--- src/rtl/rob_commit_ctrl_pkg.sv ---
// Shared types for the in-order retirement controller: head commit kinds and FSM states.
package rob_commit_ctrl_pkg;

  typedef enum logic [1:0] {
    CK_REG    = 2'd0,
    CK_STORE  = 2'd1,
    CK_BRANCH = 2'd2
  } commit_kind_t;

  typedef enum logic [1:0] {
    S_RUN     = 2'd0,
    S_ST_WAIT = 2'd1,
    S_FLUSH   = 2'd2
  } state_t;

  localparam int FLUSH_W = 4;

  function automatic logic is_mispredict(input logic br_en, input logic pred);
    return br_en != pred;
  endfunction

endpackage

--- src/rtl/rob_commit_ctrl_if.sv ---
// ROB-head / retirement bundle between the reorder buffer, register file, store path and CDB.
interface rob_commit_ctrl_if
  import rob_commit_ctrl_pkg::*;
#(
  parameter int CNT_W = 64
);
  logic               head_valid_i;
  logic               head_done_i;
  commit_kind_t       head_kind_i;
  logic               head_regf_we_i;
  logic [4:0]         head_rd_addr_i;
  logic [31:0]        head_rd_data_i;
  logic [3:0]         head_rob_idx_i;
  logic               head_br_en_i;
  logic               head_pred_i;
  logic [31:0]        head_pc_new_i;
  logic               commit_en_i;
  logic               st_ack_i;

  logic               dequeue_o;
  logic               regf_we_o;
  logic [4:0]         regf_rd_o;
  logic [31:0]        regf_data_o;
  logic [3:0]         regf_rob_idx_o;
  logic               st_req_o;
  logic [3:0]         st_rob_idx_o;
  logic               flush_o;
  logic [31:0]        redirect_pc_o;
  logic [CNT_W-1:0]   retired_cnt_o;
  logic               busy_o;

  modport slave (
    input  head_valid_i, head_done_i, head_kind_i, head_regf_we_i, head_rd_addr_i,
           head_rd_data_i, head_rob_idx_i, head_br_en_i, head_pred_i, head_pc_new_i,
           commit_en_i, st_ack_i,
    output dequeue_o, regf_we_o, regf_rd_o, regf_data_o, regf_rob_idx_o, st_req_o,
           st_rob_idx_o, flush_o, redirect_pc_o, retired_cnt_o, busy_o
  );

  modport master (
    output head_valid_i, head_done_i, head_kind_i, head_regf_we_i, head_rd_addr_i,
           head_rd_data_i, head_rob_idx_i, head_br_en_i, head_pred_i, head_pc_new_i,
           commit_en_i, st_ack_i,
    input  dequeue_o, regf_we_o, regf_rd_o, regf_data_o, regf_rob_idx_o, st_req_o,
           st_rob_idx_o, flush_o, redirect_pc_o, retired_cnt_o, busy_o
  );

endinterface

--- src/rtl/rob_commit_ctrl.sv ---
// In-order retirement of the ROB head: register writes, store handshake, mispredict flush.
// CNT_W must match the CNT_W of the connected rob_commit_ctrl_if.
//
// state     | meaning
// S_RUN     | inspect head each cycle, retire when ready
// S_ST_WAIT | store request outstanding, waiting for st_ack_i
// S_FLUSH   | post-mispredict recovery, counting down flush_cnt_q
module rob_commit_ctrl
  import rob_commit_ctrl_pkg::*;
#(
  parameter int FLUSH_CYCLES = 2,
  parameter int CNT_W        = 64
) (
  input  logic               clk,
  input  logic               rst,
  rob_commit_ctrl_if.slave   bus
);

  localparam logic [FLUSH_W-1:0] FLUSH_LOAD = FLUSH_W'(FLUSH_CYCLES - 1);

  state_t               state_q, state_d;
  logic [FLUSH_W-1:0]   flush_cnt_q, flush_cnt_d;
  logic [CNT_W-1:0]     retired_q;
  logic [3:0]           st_idx_q, st_idx_d;

  logic        ready;
  logic        deq, rwe, streq, flush, busy;
  logic [4:0]  rrd;
  logic [31:0] rdata, redir;
  logic [3:0]  ridx, stidx;

  assign ready = bus.head_valid_i & bus.head_done_i & bus.commit_en_i;

  always_comb begin
    state_d     = state_q;
    flush_cnt_d = flush_cnt_q;
    st_idx_d    = st_idx_q;
    deq         = 1'b0;
    rwe         = 1'b0;
    rrd         = '0;
    rdata       = '0;
    ridx        = '0;
    streq       = 1'b0;
    stidx       = '0;
    flush       = 1'b0;
    redir       = '0;
    busy        = 1'b0;
    // Outputs are forced quiet while reset is held, whatever the registered state.
    if (!rst) begin
      busy = (state_q != S_RUN);
      unique case (state_q)
        S_RUN: begin
          if (ready) begin
            if (bus.head_kind_i == CK_STORE) begin
              streq = 1'b1;
              stidx = bus.head_rob_idx_i;
              if (bus.st_ack_i) begin
                deq = 1'b1;
              end else begin
                st_idx_d = bus.head_rob_idx_i;
                state_d  = S_ST_WAIT;
              end
            end else if (bus.head_kind_i == CK_REG || bus.head_kind_i == CK_BRANCH) begin
              rwe = bus.head_regf_we_i & (bus.head_rd_addr_i != 5'd0);
              if (rwe) begin
                rrd   = bus.head_rd_addr_i;
                rdata = bus.head_rd_data_i;
                ridx  = bus.head_rob_idx_i;
              end
              // ROB advances its own head on flush, so a mispredict never dequeues.
              if (bus.head_kind_i == CK_BRANCH &&
                  is_mispredict(bus.head_br_en_i, bus.head_pred_i)) begin
                flush       = 1'b1;
                redir       = bus.head_pc_new_i;
                flush_cnt_d = FLUSH_LOAD;
                state_d     = S_FLUSH;
              end else begin
                deq = 1'b1;
              end
            end
          end
        end
        S_ST_WAIT: begin
          streq = 1'b1;
          stidx = st_idx_q;
          if (bus.st_ack_i) begin
            deq     = 1'b1;
            state_d = S_RUN;
          end
        end
        S_FLUSH: begin
          if (flush_cnt_q == '0) state_d = S_RUN;
          else                   flush_cnt_d = flush_cnt_q - 1'b1;
        end
        default: state_d = S_RUN;
      endcase
    end
  end

  always_ff @(posedge clk) begin
    if (rst) begin
      state_q     <= S_RUN;
      flush_cnt_q <= '0;
      retired_q   <= '0;
      st_idx_q    <= '0;
    end else begin
      state_q     <= state_d;
      flush_cnt_q <= flush_cnt_d;
      st_idx_q    <= st_idx_d;
      if (deq | flush) retired_q <= retired_q + 1'b1;
    end
  end

  assign bus.dequeue_o      = deq;
  assign bus.regf_we_o      = rwe;
  assign bus.regf_rd_o      = rrd;
  assign bus.regf_data_o    = rdata;
  assign bus.regf_rob_idx_o = ridx;
  assign bus.st_req_o       = streq;
  assign bus.st_rob_idx_o   = stidx;
  assign bus.flush_o        = flush;
  assign bus.redirect_pc_o  = redir;
  assign bus.retired_cnt_o  = retired_q;
  assign bus.busy_o         = busy;

endmodule
--- src/flat_wrapper.sv ---
// flat-port wrapper written by rule: the top's interface ports become plain ports
module rob_commit_ctrl_flat import rob_commit_ctrl_pkg::*;
#(
  parameter int FLUSH_CYCLES = 2,
  parameter int CNT_W        = 64
)
  (clk, rst, bus_head_valid_i, bus_head_done_i, bus_head_kind_i, bus_head_regf_we_i, bus_head_rd_addr_i, bus_head_rd_data_i, bus_head_rob_idx_i, bus_head_br_en_i, bus_head_pred_i, bus_head_pc_new_i, bus_commit_en_i, bus_st_ack_i, bus_dequeue_o, bus_regf_we_o, bus_regf_rd_o, bus_regf_data_o, bus_regf_rob_idx_o, bus_st_req_o, bus_st_rob_idx_o, bus_flush_o, bus_redirect_pc_o, bus_retired_cnt_o, bus_busy_o);
  rob_commit_ctrl_if #(.CNT_W(CNT_W)) bus_i ();
  input  logic clk;
  input  logic rst;
  input wire logic [$bits(bus_i.head_valid_i)-1:0] bus_head_valid_i;
  input wire logic [$bits(bus_i.head_done_i)-1:0] bus_head_done_i;
  input wire logic [$bits(bus_i.head_kind_i)-1:0] bus_head_kind_i;
  input wire logic [$bits(bus_i.head_regf_we_i)-1:0] bus_head_regf_we_i;
  input wire logic [$bits(bus_i.head_rd_addr_i)-1:0] bus_head_rd_addr_i;
  input wire logic [$bits(bus_i.head_rd_data_i)-1:0] bus_head_rd_data_i;
  input wire logic [$bits(bus_i.head_rob_idx_i)-1:0] bus_head_rob_idx_i;
  input wire logic [$bits(bus_i.head_br_en_i)-1:0] bus_head_br_en_i;
  input wire logic [$bits(bus_i.head_pred_i)-1:0] bus_head_pred_i;
  input wire logic [$bits(bus_i.head_pc_new_i)-1:0] bus_head_pc_new_i;
  input wire logic [$bits(bus_i.commit_en_i)-1:0] bus_commit_en_i;
  input wire logic [$bits(bus_i.st_ack_i)-1:0] bus_st_ack_i;
  output wire logic [$bits(bus_i.dequeue_o)-1:0] bus_dequeue_o;
  output wire logic [$bits(bus_i.regf_we_o)-1:0] bus_regf_we_o;
  output wire logic [$bits(bus_i.regf_rd_o)-1:0] bus_regf_rd_o;
  output wire logic [$bits(bus_i.regf_data_o)-1:0] bus_regf_data_o;
  output wire logic [$bits(bus_i.regf_rob_idx_o)-1:0] bus_regf_rob_idx_o;
  output wire logic [$bits(bus_i.st_req_o)-1:0] bus_st_req_o;
  output wire logic [$bits(bus_i.st_rob_idx_o)-1:0] bus_st_rob_idx_o;
  output wire logic [$bits(bus_i.flush_o)-1:0] bus_flush_o;
  output wire logic [$bits(bus_i.redirect_pc_o)-1:0] bus_redirect_pc_o;
  output wire logic [$bits(bus_i.retired_cnt_o)-1:0] bus_retired_cnt_o;
  output wire logic [$bits(bus_i.busy_o)-1:0] bus_busy_o;
  assign bus_i.head_valid_i = bus_head_valid_i;
  assign bus_i.head_done_i = bus_head_done_i;
  assign bus_i.head_kind_i = bus_head_kind_i;
  assign bus_i.head_regf_we_i = bus_head_regf_we_i;
  assign bus_i.head_rd_addr_i = bus_head_rd_addr_i;
  assign bus_i.head_rd_data_i = bus_head_rd_data_i;
  assign bus_i.head_rob_idx_i = bus_head_rob_idx_i;
  assign bus_i.head_br_en_i = bus_head_br_en_i;
  assign bus_i.head_pred_i = bus_head_pred_i;
  assign bus_i.head_pc_new_i = bus_head_pc_new_i;
  assign bus_i.commit_en_i = bus_commit_en_i;
  assign bus_i.st_ack_i = bus_st_ack_i;
  assign bus_dequeue_o = bus_i.dequeue_o;
  assign bus_regf_we_o = bus_i.regf_we_o;
  assign bus_regf_rd_o = bus_i.regf_rd_o;
  assign bus_regf_data_o = bus_i.regf_data_o;
  assign bus_regf_rob_idx_o = bus_i.regf_rob_idx_o;
  assign bus_st_req_o = bus_i.st_req_o;
  assign bus_st_rob_idx_o = bus_i.st_rob_idx_o;
  assign bus_flush_o = bus_i.flush_o;
  assign bus_redirect_pc_o = bus_i.redirect_pc_o;
  assign bus_retired_cnt_o = bus_i.retired_cnt_o;
  assign bus_busy_o = bus_i.busy_o;
  rob_commit_ctrl #(.FLUSH_CYCLES(FLUSH_CYCLES), .CNT_W(CNT_W)) u_core (.clk(clk), .rst(rst), .bus(bus_i));
endmodule
--- config.mk ---
export PLATFORM = asap7
export DESIGN_NAME = rob_commit_ctrl_flat
export DESIGN_NICKNAME = d
export VERILOG_FILES = /design/src/rtl/rob_commit_ctrl_pkg.sv /design/src/rtl/rob_commit_ctrl_if.sv /design/src/rtl/rob_commit_ctrl.sv /design/src/flat_wrapper.sv
export SDC_FILE = /design/constraint.sdc
export NUM_CORES = 1
export LEC_CHECK = 0
export BUFFER_PORTS_ARGS = -buffer_cell BUFx4_ASAP7_75t_R
export CAP_MARGIN = 20
export CORE_MARGIN = 1
export CORE_UTILIZATION = 45
export CORNER = BC
export CTS_CLUSTER_SIZE = 14
export DETAILED_ROUTE_END_ITERATION = 12
export PLACE_DENSITY = 0.82
export SLEW_MARGIN = 5
export SYNTH_ARGS = -nofsm -noshare
export SYNTH_HDL_FRONTEND = slang
export SYNTH_SLANG_ARGS = --single-unit
--- constraint.sdc ---
# times in ps, capacitances in fF
create_clock -name clk -period 250 [get_ports clk]
set_input_delay 50 -clock clk [delete_from_list [all_inputs] [get_ports clk]]
set_output_delay 50 -clock clk [all_outputs]
set_load 0.5 [all_outputs]
# After elaboration in Yosys (flattened, before gate mapping)
# Cells that the tools add are included.
# op_classes
mux	65
bitwise	5
addsub	2
n_reduce_logical	11
n_eq_ne	15
# ops
operator	count
$mux W32	12
$add A64 B1 Y64 const B	1
$mux W4	14
$mux W5	6
$mux W1	21
$pmux W4 S2	2
$mux W2	7
$reduce_and A6 Y1	2
$ne A2 B1 Y1 const B	4
$ne A2 B2 Y1 const B	3
$ne A3 B1 Y1 const B	2
$pmux W2 S3	1
$reduce_bool A5 Y1	1
$eq A2 B1 Y1 const B	2
$eq A2 B2 Y1 const B	2
$logic_not A2 Y1	2
$logic_not A4 Y1	1
$pmux W1 S2	2
$reduce_and A4 Y1	1
$reduce_bool A2 Y1	2
$sub A4 B1 Y4 const B	1
$and A1 B1 Y1	3
$ne A3 B3 Y1 const B	1
$logic_and A1 B1 Y1	1
other kinds (4)	4
# totals
word_cells	102
regBits	74
input_bits	84

# Logic depth before layout (Yosys ltp)
# Gate-level depths: netlist (run 1).
# logic_depth
ltp_word	9
ltp_mapped	9
ltp_nobuf	7

# Least setup slack after synthesis (run 1)
# OpenSTA, ideal clock, no wires.
# synth_timing
kind	input to register
from	input port rst
to	register u_core.retired_q[40], in the netlist u_core.bus.retired_cnt_o[40]
path_stages	8
required_ps	235.0
arrival_ps	230.8
path_slack_ps	4.2
cell_sequence	BUFx3 INVx2 AND5x1 AOI221x1 BUFx6f AOI211x1 AND4x1 OA21x2
# synth_via
elab_chain_cells	2
# synth_rtl
item	line_no	source
start, declared	flat_wrapper.sv:10	input logic rst;
$mux W1	rob_commit_ctrl.sv:49	if (!rst) begin
$or A1 B1 Y1	rob_commit_ctrl.sv:110	if (deq | flush) retired_q <= retired_q + 1'b1;
end signal, assigned	rob_commit_ctrl.sv:110	
end, declared	rob_commit_ctrl.sv:23	logic [CNT_W-1:0] retired_q;
# Parallel ways exist; a longest one is shown, timed or not.
# A chain may end at the register's enable or synchronous reset.

# Worst setup path after layout (run 1)
# layout_timing
from	register u_core.state_q[1]
to	output port bus_redirect_pc_o[14]
# layout_via
elab_chain_cells	3
# layout_rtl
item	line_no	source
start, declared	rob_commit_ctrl.sv:21	state_t state_q, state_d;
start signal, assigned	rob_commit_ctrl.sv:107	state_q <= state_d;
$logic_not A2 Y1	rob_commit_ctrl.sv:51	unique case (state_q)
$mux W32	rob_commit_ctrl.sv:51	
$mux W32	rob_commit_ctrl.sv:49	
end, declared	flat_wrapper.sv:31	output wire logic [$bits(bus_i.redirect_pc_o)-1:0] bus_redirect_pc_o;
# No other way between the ends.

==> results.toml, run 1 <==
[clocking]
clock_path_buffers = 2
clk_latency_ps = 47
h-tree-depth = 3
clkTransAtPathRegs_ps = 17
cts_tree = "done"
numCtsBuffers = 9
cts_hold_buf = 0
cts_root_buffer = "BUFx4"
cts.sinks = 74

[placement]
place_congestion = 0.583
placed_area_um2 = 98.8
io_buffers = 229
dp_cells = 944
dp_hpwl_um = 1610

[worst_setup_path]
startpoint_type = "flop"
reg2reg_from = "u_core.state_q[0]"
max_stage_delay_ps = 43
cp_slowest_cell = "DFFHQNx1"
path_delay_family = "simple AND/OR/NAND/NOR gates"
end_kind = "primary output"
cp.required_ps = 200
path_cells = "AND2x2 -> NAND2x1 -> OR3x1 -> INVx2 -> BUFx6f -> AND2x2 -> BUFx4"
reg2reg_depth = 11
path_depth = 7
startpoint = "u_core.state_q[1]"
critical_path.most_common_cell = "AND2x2"
timing.critical_path.fanout_max = 8
cp_num_buf_inv = 3
crit_type = "reg -> out"
crit_arrival_ps = 222

[drt]
wl_m4_um = 243
via_per_inst = 6.98
first_pass_iters = 4
drtIter0Drc = 167
wl_um = 2100
ant_nets = 0
wire_per_inst_um = 2.14
num_vias = 6850
wirelength_m2_um = 727
post-route-drc-count = 0
wl_m3_um = 1030

[layout]
layout.nets = 970
design_area_um2 = 107
drive_gt1_frac = 0.571
final_util = 0.712
n_antenna_cell = 0
fin_cells = 981
area_delta_synth_final_pct = 54.8

[worst_hold_path]
hold_path_class = "in -> reg"
holdCritStartpoint = "bus_head_rob_idx_i[3]"
hold_path_depth = 2

[sta]
finalHoldViolations = 0
rsz0062_at_grt = "true"
drv_slew = 0
max_slew_margin = 0.751
fin_crit_sh = 1.09
setup_slack_ps = -22.2
fin_worst_skew_ps = 2.52
setup_viol = 97
worst_pin_slew_ps = 79.7
max_freq_ghz = 3.67
period_needed_ps = 272

[global_routing]
top_usage_layer = "M2"
grt_max_degree = 62
grt.overflow.total = 0
m2_usage = 0.260
grt_usage = 0.120
grt_pass1_wl_um = 3240
grt_util_m3 = 0.247
grt_pass1_vias = 6320
grt_util_m4 = 0.0337

[pwr]
p_leak_nw = 85.4
sw_frac_of_total = 0.237
power.share.clock = 0.337
p_switching_mw = 0.195
seq_power_share = 0.541
ir_drop_v = 0.00303
p_total_mw = 0.824
combPwrFrac = 0.121
p_int_mw = 0.629
pwr_density_cell_nw_per_um2 = 7740

[floorplanning]
start_util = 0.460
die_w_um = 14.4
fp.dieArea_um2 = 206
core_area_um2 = 150
ios = 230
dieHeight_um = 14.4
std_cell_rows = 45

[logic_synthesis]
yosysWarnings = 1
netlist_area_um2 = 68.8
netlist_instances = 587
ys_ff_latch = 74
ys_top_cells_by_area = "DFFHQNx1, AND2x2, OR3x1, OR4x1, INVx1"
synth_nets = 671
yosysUniqueCellTypes = 35
yosys.area.top_type = "DFFHQNx1"
syn_area_per_cell_um2 = 0.117
synth_top_area_share = 0.314
ys_seq_area_frac = 0.314

[run_status]
outcome = "finished, violations left"
violations = "setup timing"

[run]
cap_violations = 0
## flip-flops by register name, summed over array words and instances (netlist names)
name and cells:
u_core.flush_cnt_q 4, u_core.state_q 2, u_core.st_idx_q 4, u_core.bus.retired_cnt_o 64
## cells in the mapped netlist
| cell | count |
|---|---|
| NOR2x1 | 34 |
| OR3x2 | 2 |
| XNOR2x2 | 6 |
| OR3x1 | 42 |
| AO211x2 | 1 |
| AND5x1 | 8 |
| INVx1 | 76 |
| OR4x2 | 4 |
| OR5x1 | 7 |
| OA211x2 | 20 |
| AO32x1 | 5 |
| NOR3x1 | 4 |
| AOI21x1 | 11 |
| OR4x1 | 34 |
| AND2x2 | 88 |
| BUFx6f | 4 |
| AOI221x1 | 1 |
| NAND2x1 | 11 |
| OR3x4 | 1 |
| OA31x2 | 2 |
| AOI211x1 | 14 |
| AO21x1 | 16 |
| BUFx3 | 4 |
| OAI21x1 | 15 |
| OR2x2 | 13 |
| XNOR2x1 | 2 |
| AND4x1 | 5 |
| DFFHQNx1 | 74 |
| INVx2 | 2 |
| AND3x1 | 29 |
| BUFx2 | 21 |
| INVx3 | 1 |
| AO21x2 | 3 |
| AO221x1 | 1 |
| OA21x2 | 26 |
## cells in the final DEF (no fill, tap or decap), drive strengths merged
master  instances
AO21           19
AO32            5
AO211           1
AND5            8
BUF           331
DFFHQN         74
OR5             7
INV            81
NOR3            4
OR3            45
AOI21          11
AND3           29
AOI211         14
XNOR2           8
OAI21          15
AND2           88
OR2            13
NAND2          11
AOI221          1
AND4            5
AO221           1
OA31            2
OA211          20
NOR2           34
OR4            38
OA21           26
## per-layer routing
metal,up-vias,part of all wire
M7,-,0
M6,0,0
M5,0,0.047
M4,131,0.12
M3,605,0.49
M2,3489,0.35
M1,2625,-
## cells by family after synthesis
family,after synthesis,share of synthesized area
flip-flops,74,0.314
buffers and inverters,108,0.0869
XOR/XNOR,8,0.0191
AO/OA/AOI/OAI,115,0.200
AND/OR/NAND/NOR,282,0.380
## through the flow
step	TNS (ps)	setup WS [ps]	hold slack, ps
2_1_floorplan	0	4.15	38.9
3_3_place_gp	-136	-4.97	44.7
4_1_cts	-1322	-22.0	27.5
5_1_grt	-2195	-30.0	25.0
3_5_place_dp	-142	-5.48	44.9
6_report	-1415	-22.2	28.3
## path summary, 6_finish.rpt
check                                                     to  slack (ps)
worst min-delay path                      u_core.st_idx_q[3]          28
worst max-delay path                   bus_redirect_pc_o[14]         -22
worst max register to register  u_core.bus.retired_cnt_o[19]          -9
worst min register to register  u_core.bus.retired_cnt_o[52]          46
## power by group through the flow
stage / registers (mW) / logic [mW] / clock network [mW]
finish: 0.446 / 0.100 / 0.278
global route: 0.446 / 0.103 / 0.292
CTS: 0.447 / 0.0960 / 0.277
detailed placement: 0.463 / 0.0904 / 0
global placement: 0.463 / 0.0897 / 0
floorplan: 0.463 / 0.0295 / 0
## what timing repair did
item,in CTS,in global routing
resized for setup,87,42
setup buffers,8,9
endpoints found under the setup margin,76,102
cloned,3,3
pin swaps,24,27
## cell type report
cell class | count | area, um2
sequential | 74 | 21.6
inverter | 79 | 3.54
fill | 723 | 43.1
tap | 90 | 2.62
timing repair buffer | 317 | 33.9
clock buffer | 14 | 1.33
clock inverter | 2 | 0.146
multi-input combinational | 405 | 43.4
Note: power is estimated with default switching activity, not from simulation.
==> run 2, diff against run 1 <==
--- a/config.mk
+++ b/config.mk
@@ -5,10 +5,11 @@
 export SDC_FILE = /design/constraint.sdc
 export NUM_CORES = 1
 export LEC_CHECK = 0
+export ABC_AREA = 1
 export BUFFER_PORTS_ARGS = -buffer_cell BUFx4_ASAP7_75t_R
 export CAP_MARGIN = 20
-export CORE_MARGIN = 1
-export CORE_UTILIZATION = 45
+export CORE_MARGIN = 1.5
+export CORE_UTILIZATION = 48
 export CORNER = BC
 export CTS_CLUSTER_SIZE = 14
 export DETAILED_ROUTE_END_ITERATION = 12
==> results.toml, run 2 <==
[worst_setup_path]
crit_arrival_ps = 223
r2r-end = "u_core.bus.retired_cnt_o[28]"
reg2reg_from = "u_core.state_q[0]"
cp.required_ps = 200
timing.critical_path.fanout_max = 13
end_kind = "primary output"
cp_num_buf_inv = 3
crit_type = "reg -> out"
path_depth = 8
cp_slowest_cell = "DFFHQNx1"
reg2reg_depth = 12
startpoint_type = "flop"
r2r_slack_ps = 8
max_stage_delay_ps = 47
critical_path.most_common_cell = "NAND2x2"
path_delay_family = "simple AND/OR/NAND/NOR gates"
path_cells = "NAND2x2 -> INVx5 -> NAND2x2 -> NOR2x2 -> AND4x2 -> BUFx6f -> AND2x2 -> BUFx4"

[sta]
max_freq_ghz = 3.66
setup_slack_ps = -23.2
max_slew_margin = 0.631
worst_pin_slew_ps = 118
finalHoldViolations = 0
fin_crit_sh = 1.09
tns_ps = -1513
fin_worst_skew_ps = 3.67
setup_viol = 78
rsz0062_at_grt = "true"
drv_slew = 0
period_needed_ps = 273

[logic_synthesis]
synth.most_common_cell = "NOR2x1"
ys_top_cells_by_area = "DFFHQNx1, NOR2x1, NAND2x1, AOI21x1, AND2x2"
synthArstFlopShare = 0
ys_seq_area_frac = 0.231
netlist_instances = 843
yosys.area.top_type = "DFFHQNx1"
synthTopCellsByCount = "NOR2x1, NAND2x1, INVx1, AND2x2, DFFHQNx1"
synth_nets = 927
yosysUniqueCellTypes = 32
yosysWarnings = 1
synth_flop_cell = "DFFHQNx1"
syn_area_per_cell_um2 = 0.111
synth_top_area_share = 0.231
netlist_area_um2 = 93.5
ys_ff_latch = 74

[global_routing]
grt_usage = 0.108
grt.overflow.total = 0
grt_pass1_wl_um = 3910
grt_max_degree = 34
grt_pass1_vias = 7525

[floorplanning]
dieHeight_um = 17.0
core_area_um2 = 192
std_cell_rows = 51
fp.dieArea_um2 = 287
ios = 230
die_w_um = 17.0
start_util = 0.487

[placement]
io_buffers = 229
place_congestion = 0.606
placed_area_um2 = 119
dp_hpwl_um = 2060

[worst_hold_path]
holdCritStartpoint = "rst"
hold_path_class = "in -> reg"
hold_path_depth = 2
worstHoldEndpoint = "u_core.state_q[0]"

[drt]
wire_per_inst_um = 2.15
drtIter0Drc = 128
via_per_inst = 6.46
wl_um = 2600
ant_nets = 0
post-route-drc-count = 0
first_pass_iters = 4
num_vias = 7792

[pwr]
ir_drop_v = 0.00379
p_total_mw = 1.01
p_leak_nw = 91.7
pwr_density_cell_nw_per_um2 = 7880

[layout]
area_delta_synth_final_pct = 37.1
final_util = 0.668
layout.nets = 1184
n_antenna_cell = 0
layout_common_cells = "BUFx4, NOR2x1, NAND2x1, INVx1, DFFHQNx1"
drive_gt1_frac = 0.413
design_area_um2 = 128
layout_commonest_cell = "BUFx4"
largest_register_ffs = 64

[clocking]
clkTransAtPathRegs_ps = 19
cts_tree = "done"
clk_latency_ps = 50
cts.sinks = 74
numCtsBuffers = 9
cts_root_buffer = "BUFx4"
cts_hold_buf = 0
clock_path_buffers = 2
h-tree-depth = 3

[run_status]
outcome = "finished, violations left"
violations = "setup timing"

[run]
cap_violations = 0
## run 2: stage by stage
step | worst slack [ps] | cells | hold slack (ps)
after floorplan | 18.6 | 843 | 34.9
after global placement | 8.10 | 1170 | 36.3
after detailed placement | 6.03 | 1170 | 36.2
after CTS | -22.8 | 1203 | 15.0
after global routing | -32.6 | 1207 | 14.1
final | -23.2 | 1207 | 17.1
## run 2: logic make-up after synthesis
family / after synthesis / share of synthesized area
AO/OA/AOI/OAI: 160 / 0.191
flip-flops: 74 / 0.231
XOR/XNOR: 21 / 0.0360
AND/OR/NAND/NOR: 452 / 0.459
buffers and inverters: 136 / 0.0830
## run 2: metal layers
metal / share of wire / wire length (um) / up-vias / track usage
M7: 0 / 0 / - / 0
M6: 0 / 0 / 0 / 0
M5: 0.064 / 166 / 0 / 0.0346
M4: 0.12 / 325 / 167 / 0.0647
M3: 0.49 / 1280 / 496 / 0.223
M2: 0.32 / 830 / 4012 / 0.204
M1: - / - / 3117 / -
## run 2: worst max path at each step
| stage | from | end |
|---|---|---|
| final | u_core.state_q[1] | bus_regf_data_o[25] |
| after CTS | u_core.state_q[1] | bus_regf_data_o[25] |
| after global routing | u_core.state_q[1] | bus_regf_data_o[25] |
| after floorplan | u_core.state_q[1] | bus_regf_data_o[0] |
| after detailed placement | bus_head_valid_i | bus_regf_rob_idx_o[2] |
| after global placement | bus_head_valid_i | bus_regf_data_o[31] |
## run 2: cell type report
type	instances	area [um2]
Fill cell	990	63.7
Multi-Input combinational cell	633	66.3
Timing Repair Buffer	275	30.4
Clock buffer	14	1.97
Clock inverter	2	0.146
Tap cell	102	2.97
Inverter	107	4.77
Sequential cell	74	21.6
## run 2: report_power, final
part | internal (mW) | leakage, nW | total, mW | switching [mW]
registers | 0.456 | 12.2 | 0.468 | 0.0117
clock network | 0.207 | 1.78 | 0.372 | 0.166
logic | 0.0927 | 77.8 | 0.169 | 0.0765
## run 2: timing repair
action	4_1_cts	5_1_grt
pin swaps	38	10
endpoints found under the setup margin	80	81
gates resized for setup	113	29
endpoints found under the hold margin	0	0
setup buffers	11	6
cloned	6	0
==> run 3, diff against run 2 <==
--- a/config.mk
+++ b/config.mk
@@ -5,11 +5,10 @@
 export SDC_FILE = /design/constraint.sdc
 export NUM_CORES = 1
 export LEC_CHECK = 0
-export ABC_AREA = 1
 export BUFFER_PORTS_ARGS = -buffer_cell BUFx4_ASAP7_75t_R
 export CAP_MARGIN = 20
 export CORE_MARGIN = 1.5
-export CORE_UTILIZATION = 48
+export CORE_UTILIZATION = 45
 export CORNER = BC
 export CTS_CLUSTER_SIZE = 14
 export DETAILED_ROUTE_END_ITERATION = 12
==> results.toml, run 3 (same netlist as run 1, synthesis figures left out) <==
[run_status]
outcome = "finished, violations left"
violations = "setup timing"

[sta]
drv_slew = 0
max_freq_ghz = 3.68
setup_slack_ps = -22.1
worst_pin_slew_ps = 111
rsz0062_at_grt = "true"
fin_crit_sh = 1.09
period_needed_ps = 272
fin_worst_skew_ps = 3.95
finalHoldViolations = 0
max_slew_margin = 0.653
setup_viol = 76

[run]
cap_violations = 0

[pwr]
pwr_density_cell_nw_per_um2 = 8160
ir_drop_v = 0.00286
p_total_mw = 0.864
p_leak_nw = 84.9

[layout]
area_delta_synth_final_pct = 53.9
layout_commonest_cell = "BUFx4"
n_antenna_cell = 0
drive_gt1_frac = 0.567
layout.nets = 965
regArea_um2 = 21.6
design_area_um2 = 106
largest_register_ffs = 64
fill_cells = 759
layout_common_cells = "BUFx4, INVx1, DFFHQNx1, AND2x2, BUFx3"
multiInputGateArea_um2 = 43.0

[drt]
drtIter0Drc = 188
wl_m3_um = 1080
via_per_inst = 7.04
wl_m4_um = 262
wl_um = 2260
num_vias = 6867
post-route-drc-count = 0
first_pass_iters = 4
wirelength_m2_um = 783
ant_nets = 0
wire_per_inst_um = 2.32

[worst_setup_path]
cp_num_buf_inv = 2
crit_arrival_ps = 222
r2r_slack_ps = 0.9
path_delay_family = "simple AND/OR/NAND/NOR gates"
reg2reg_depth = 11
cp.required_ps = 200
reg2reg_from = "u_core.state_q[0]"
startpoint = "u_core.state_q[0]"
max_stage_delay_ps = 44
crit_type = "reg -> out"
path_cells = "AND5x1 -> AND3x1 -> OA21x2 -> BUFx6f -> AND2x2 -> BUFx4"
end_kind = "primary output"
startpoint_type = "flop"
r2r-end = "u_core.bus.retired_cnt_o[49]"
crit_path_end = "bus_regf_rob_idx_o[1]"
path_depth = 6
cp_slowest_cell = "DFFHQNx1"
timing.critical_path.fanout_max = 14

[placement]
placed_area_um2 = 98.6
place_congestion = 0.591
dp_slack_ps = -6.21
io_buffers = 229
dp_hpwl_um = 1750

[floorplanning]
fp.dieArea_um2 = 236
die_w_um = 15.4
std_cell_rows = 45
dieHeight_um = 15.4
core_area_um2 = 150
ios = 230
start_util = 0.460

[worst_hold_path]
hold_path_class = "in -> reg"

[clocking]
numCtsBuffers = 9
cts_root_buffer = "BUFx4"
clock_path_buffers = 2
cts_hold_buf = 0
h-tree-depth = 3
cts_tree = "done"
cts.sinks = 74
clk_latency_ps = 49
clkTransAtPathRegs_ps = 17

[global_routing]
grt_pass1_wl_um = 3320
grt.overflow.total = 0
grt_usage = 0.110
grt_max_degree = 62
grt_pass1_vias = 6321
==> run 3: cell count changes in the layout (fill, tap and decap cells not counted), sizes merged, moves of 9 or more <==
cell	previous run	this run
OAI21	50	15
NAND2	147	11
OR3	1	45
XOR2	21	0
AND3	7	29
OA211	5	20
NOR2	177	34
NAND3	9	0
INV	109	80
OA21	7	26
OR4	5	38
AOI21	70	11
AOI211	1	14
BUF	289	327
==> run 3: metal layers <==
metal	track usage	vias to the layer above	share of wire
M1	-	2615	-
M2	0.237	3562	0.35
M3	0.226	550	0.48
M4	0.0346	140	0.12
M5	0.0366	0	0.060
M6	0	0	0
M7	0	-	0
==> run 3: final cells by class <==
type / count / area share
well taps: 90 / 0.0248
repair buffers: 312 / 0.315
clock buffers: 15 / 0.0158
inverters: 79 / 0.0337
multi-input cells: 405 / 0.406
clock inverters: 1 / 0.000688
flip-flops and latches: 74 / 0.204
==> run 3: worst min-delay path by stage <==
stage / from / end / slack, ps / cells after the start
3_5_place_dp: u_core.bus.retired_cnt_o[52] / u_core.bus.retired_cnt_o[52] / 44 / 1
3_3_place_gp: u_core.bus.retired_cnt_o[52] / u_core.bus.retired_cnt_o[52] / 44 / 1
2_1_floorplan: u_core.bus.retired_cnt_o[12] / u_core.bus.retired_cnt_o[12] / 39 / 1
6_report: bus_head_rob_idx_i[1] / u_core.st_idx_q[1] / 28 / 2
5_1_grt: bus_head_rob_idx_i[1] / u_core.st_idx_q[1] / 25 / 2
4_1_cts: bus_head_rob_idx_i[1] / u_core.st_idx_q[1] / 28 / 2
==> run 3: repair_timing <==
item,CTS,global route
gates cloned,3,1
endpoints found under the setup margin,76,93
gates resized for setup,80,46
setup buffers,7,9
pin swaps,24,15
==> run 3: report_power, final <==
| group | total [mW] | switching [mW] | internal [mW] |
|---|---|---|---|
| Clock | 0.319 | 0.157 | 0.162 |
| Combinational | 0.0989 | 0.0358 | 0.0630 |
| Sequential | 0.446 | 0.000679 | 0.446 |
==> run 3: per-stage QoR <==
stage / utilization / hold WS [ps] / instances / setup TNS (ps)
after floorplan: - / 38.9 / 587 / 0
after global placement: 0.659 / 44.1 / 942 / -92.5
after detailed placement: 0.659 / 43.9 / 942 / -91.1
after CTS: 0.693 / 27.8 / 968 / -1212
after global routing: 0.708 / 24.7 / 976 / -1769
final: 0.708 / 28.1 / 976 / -1280
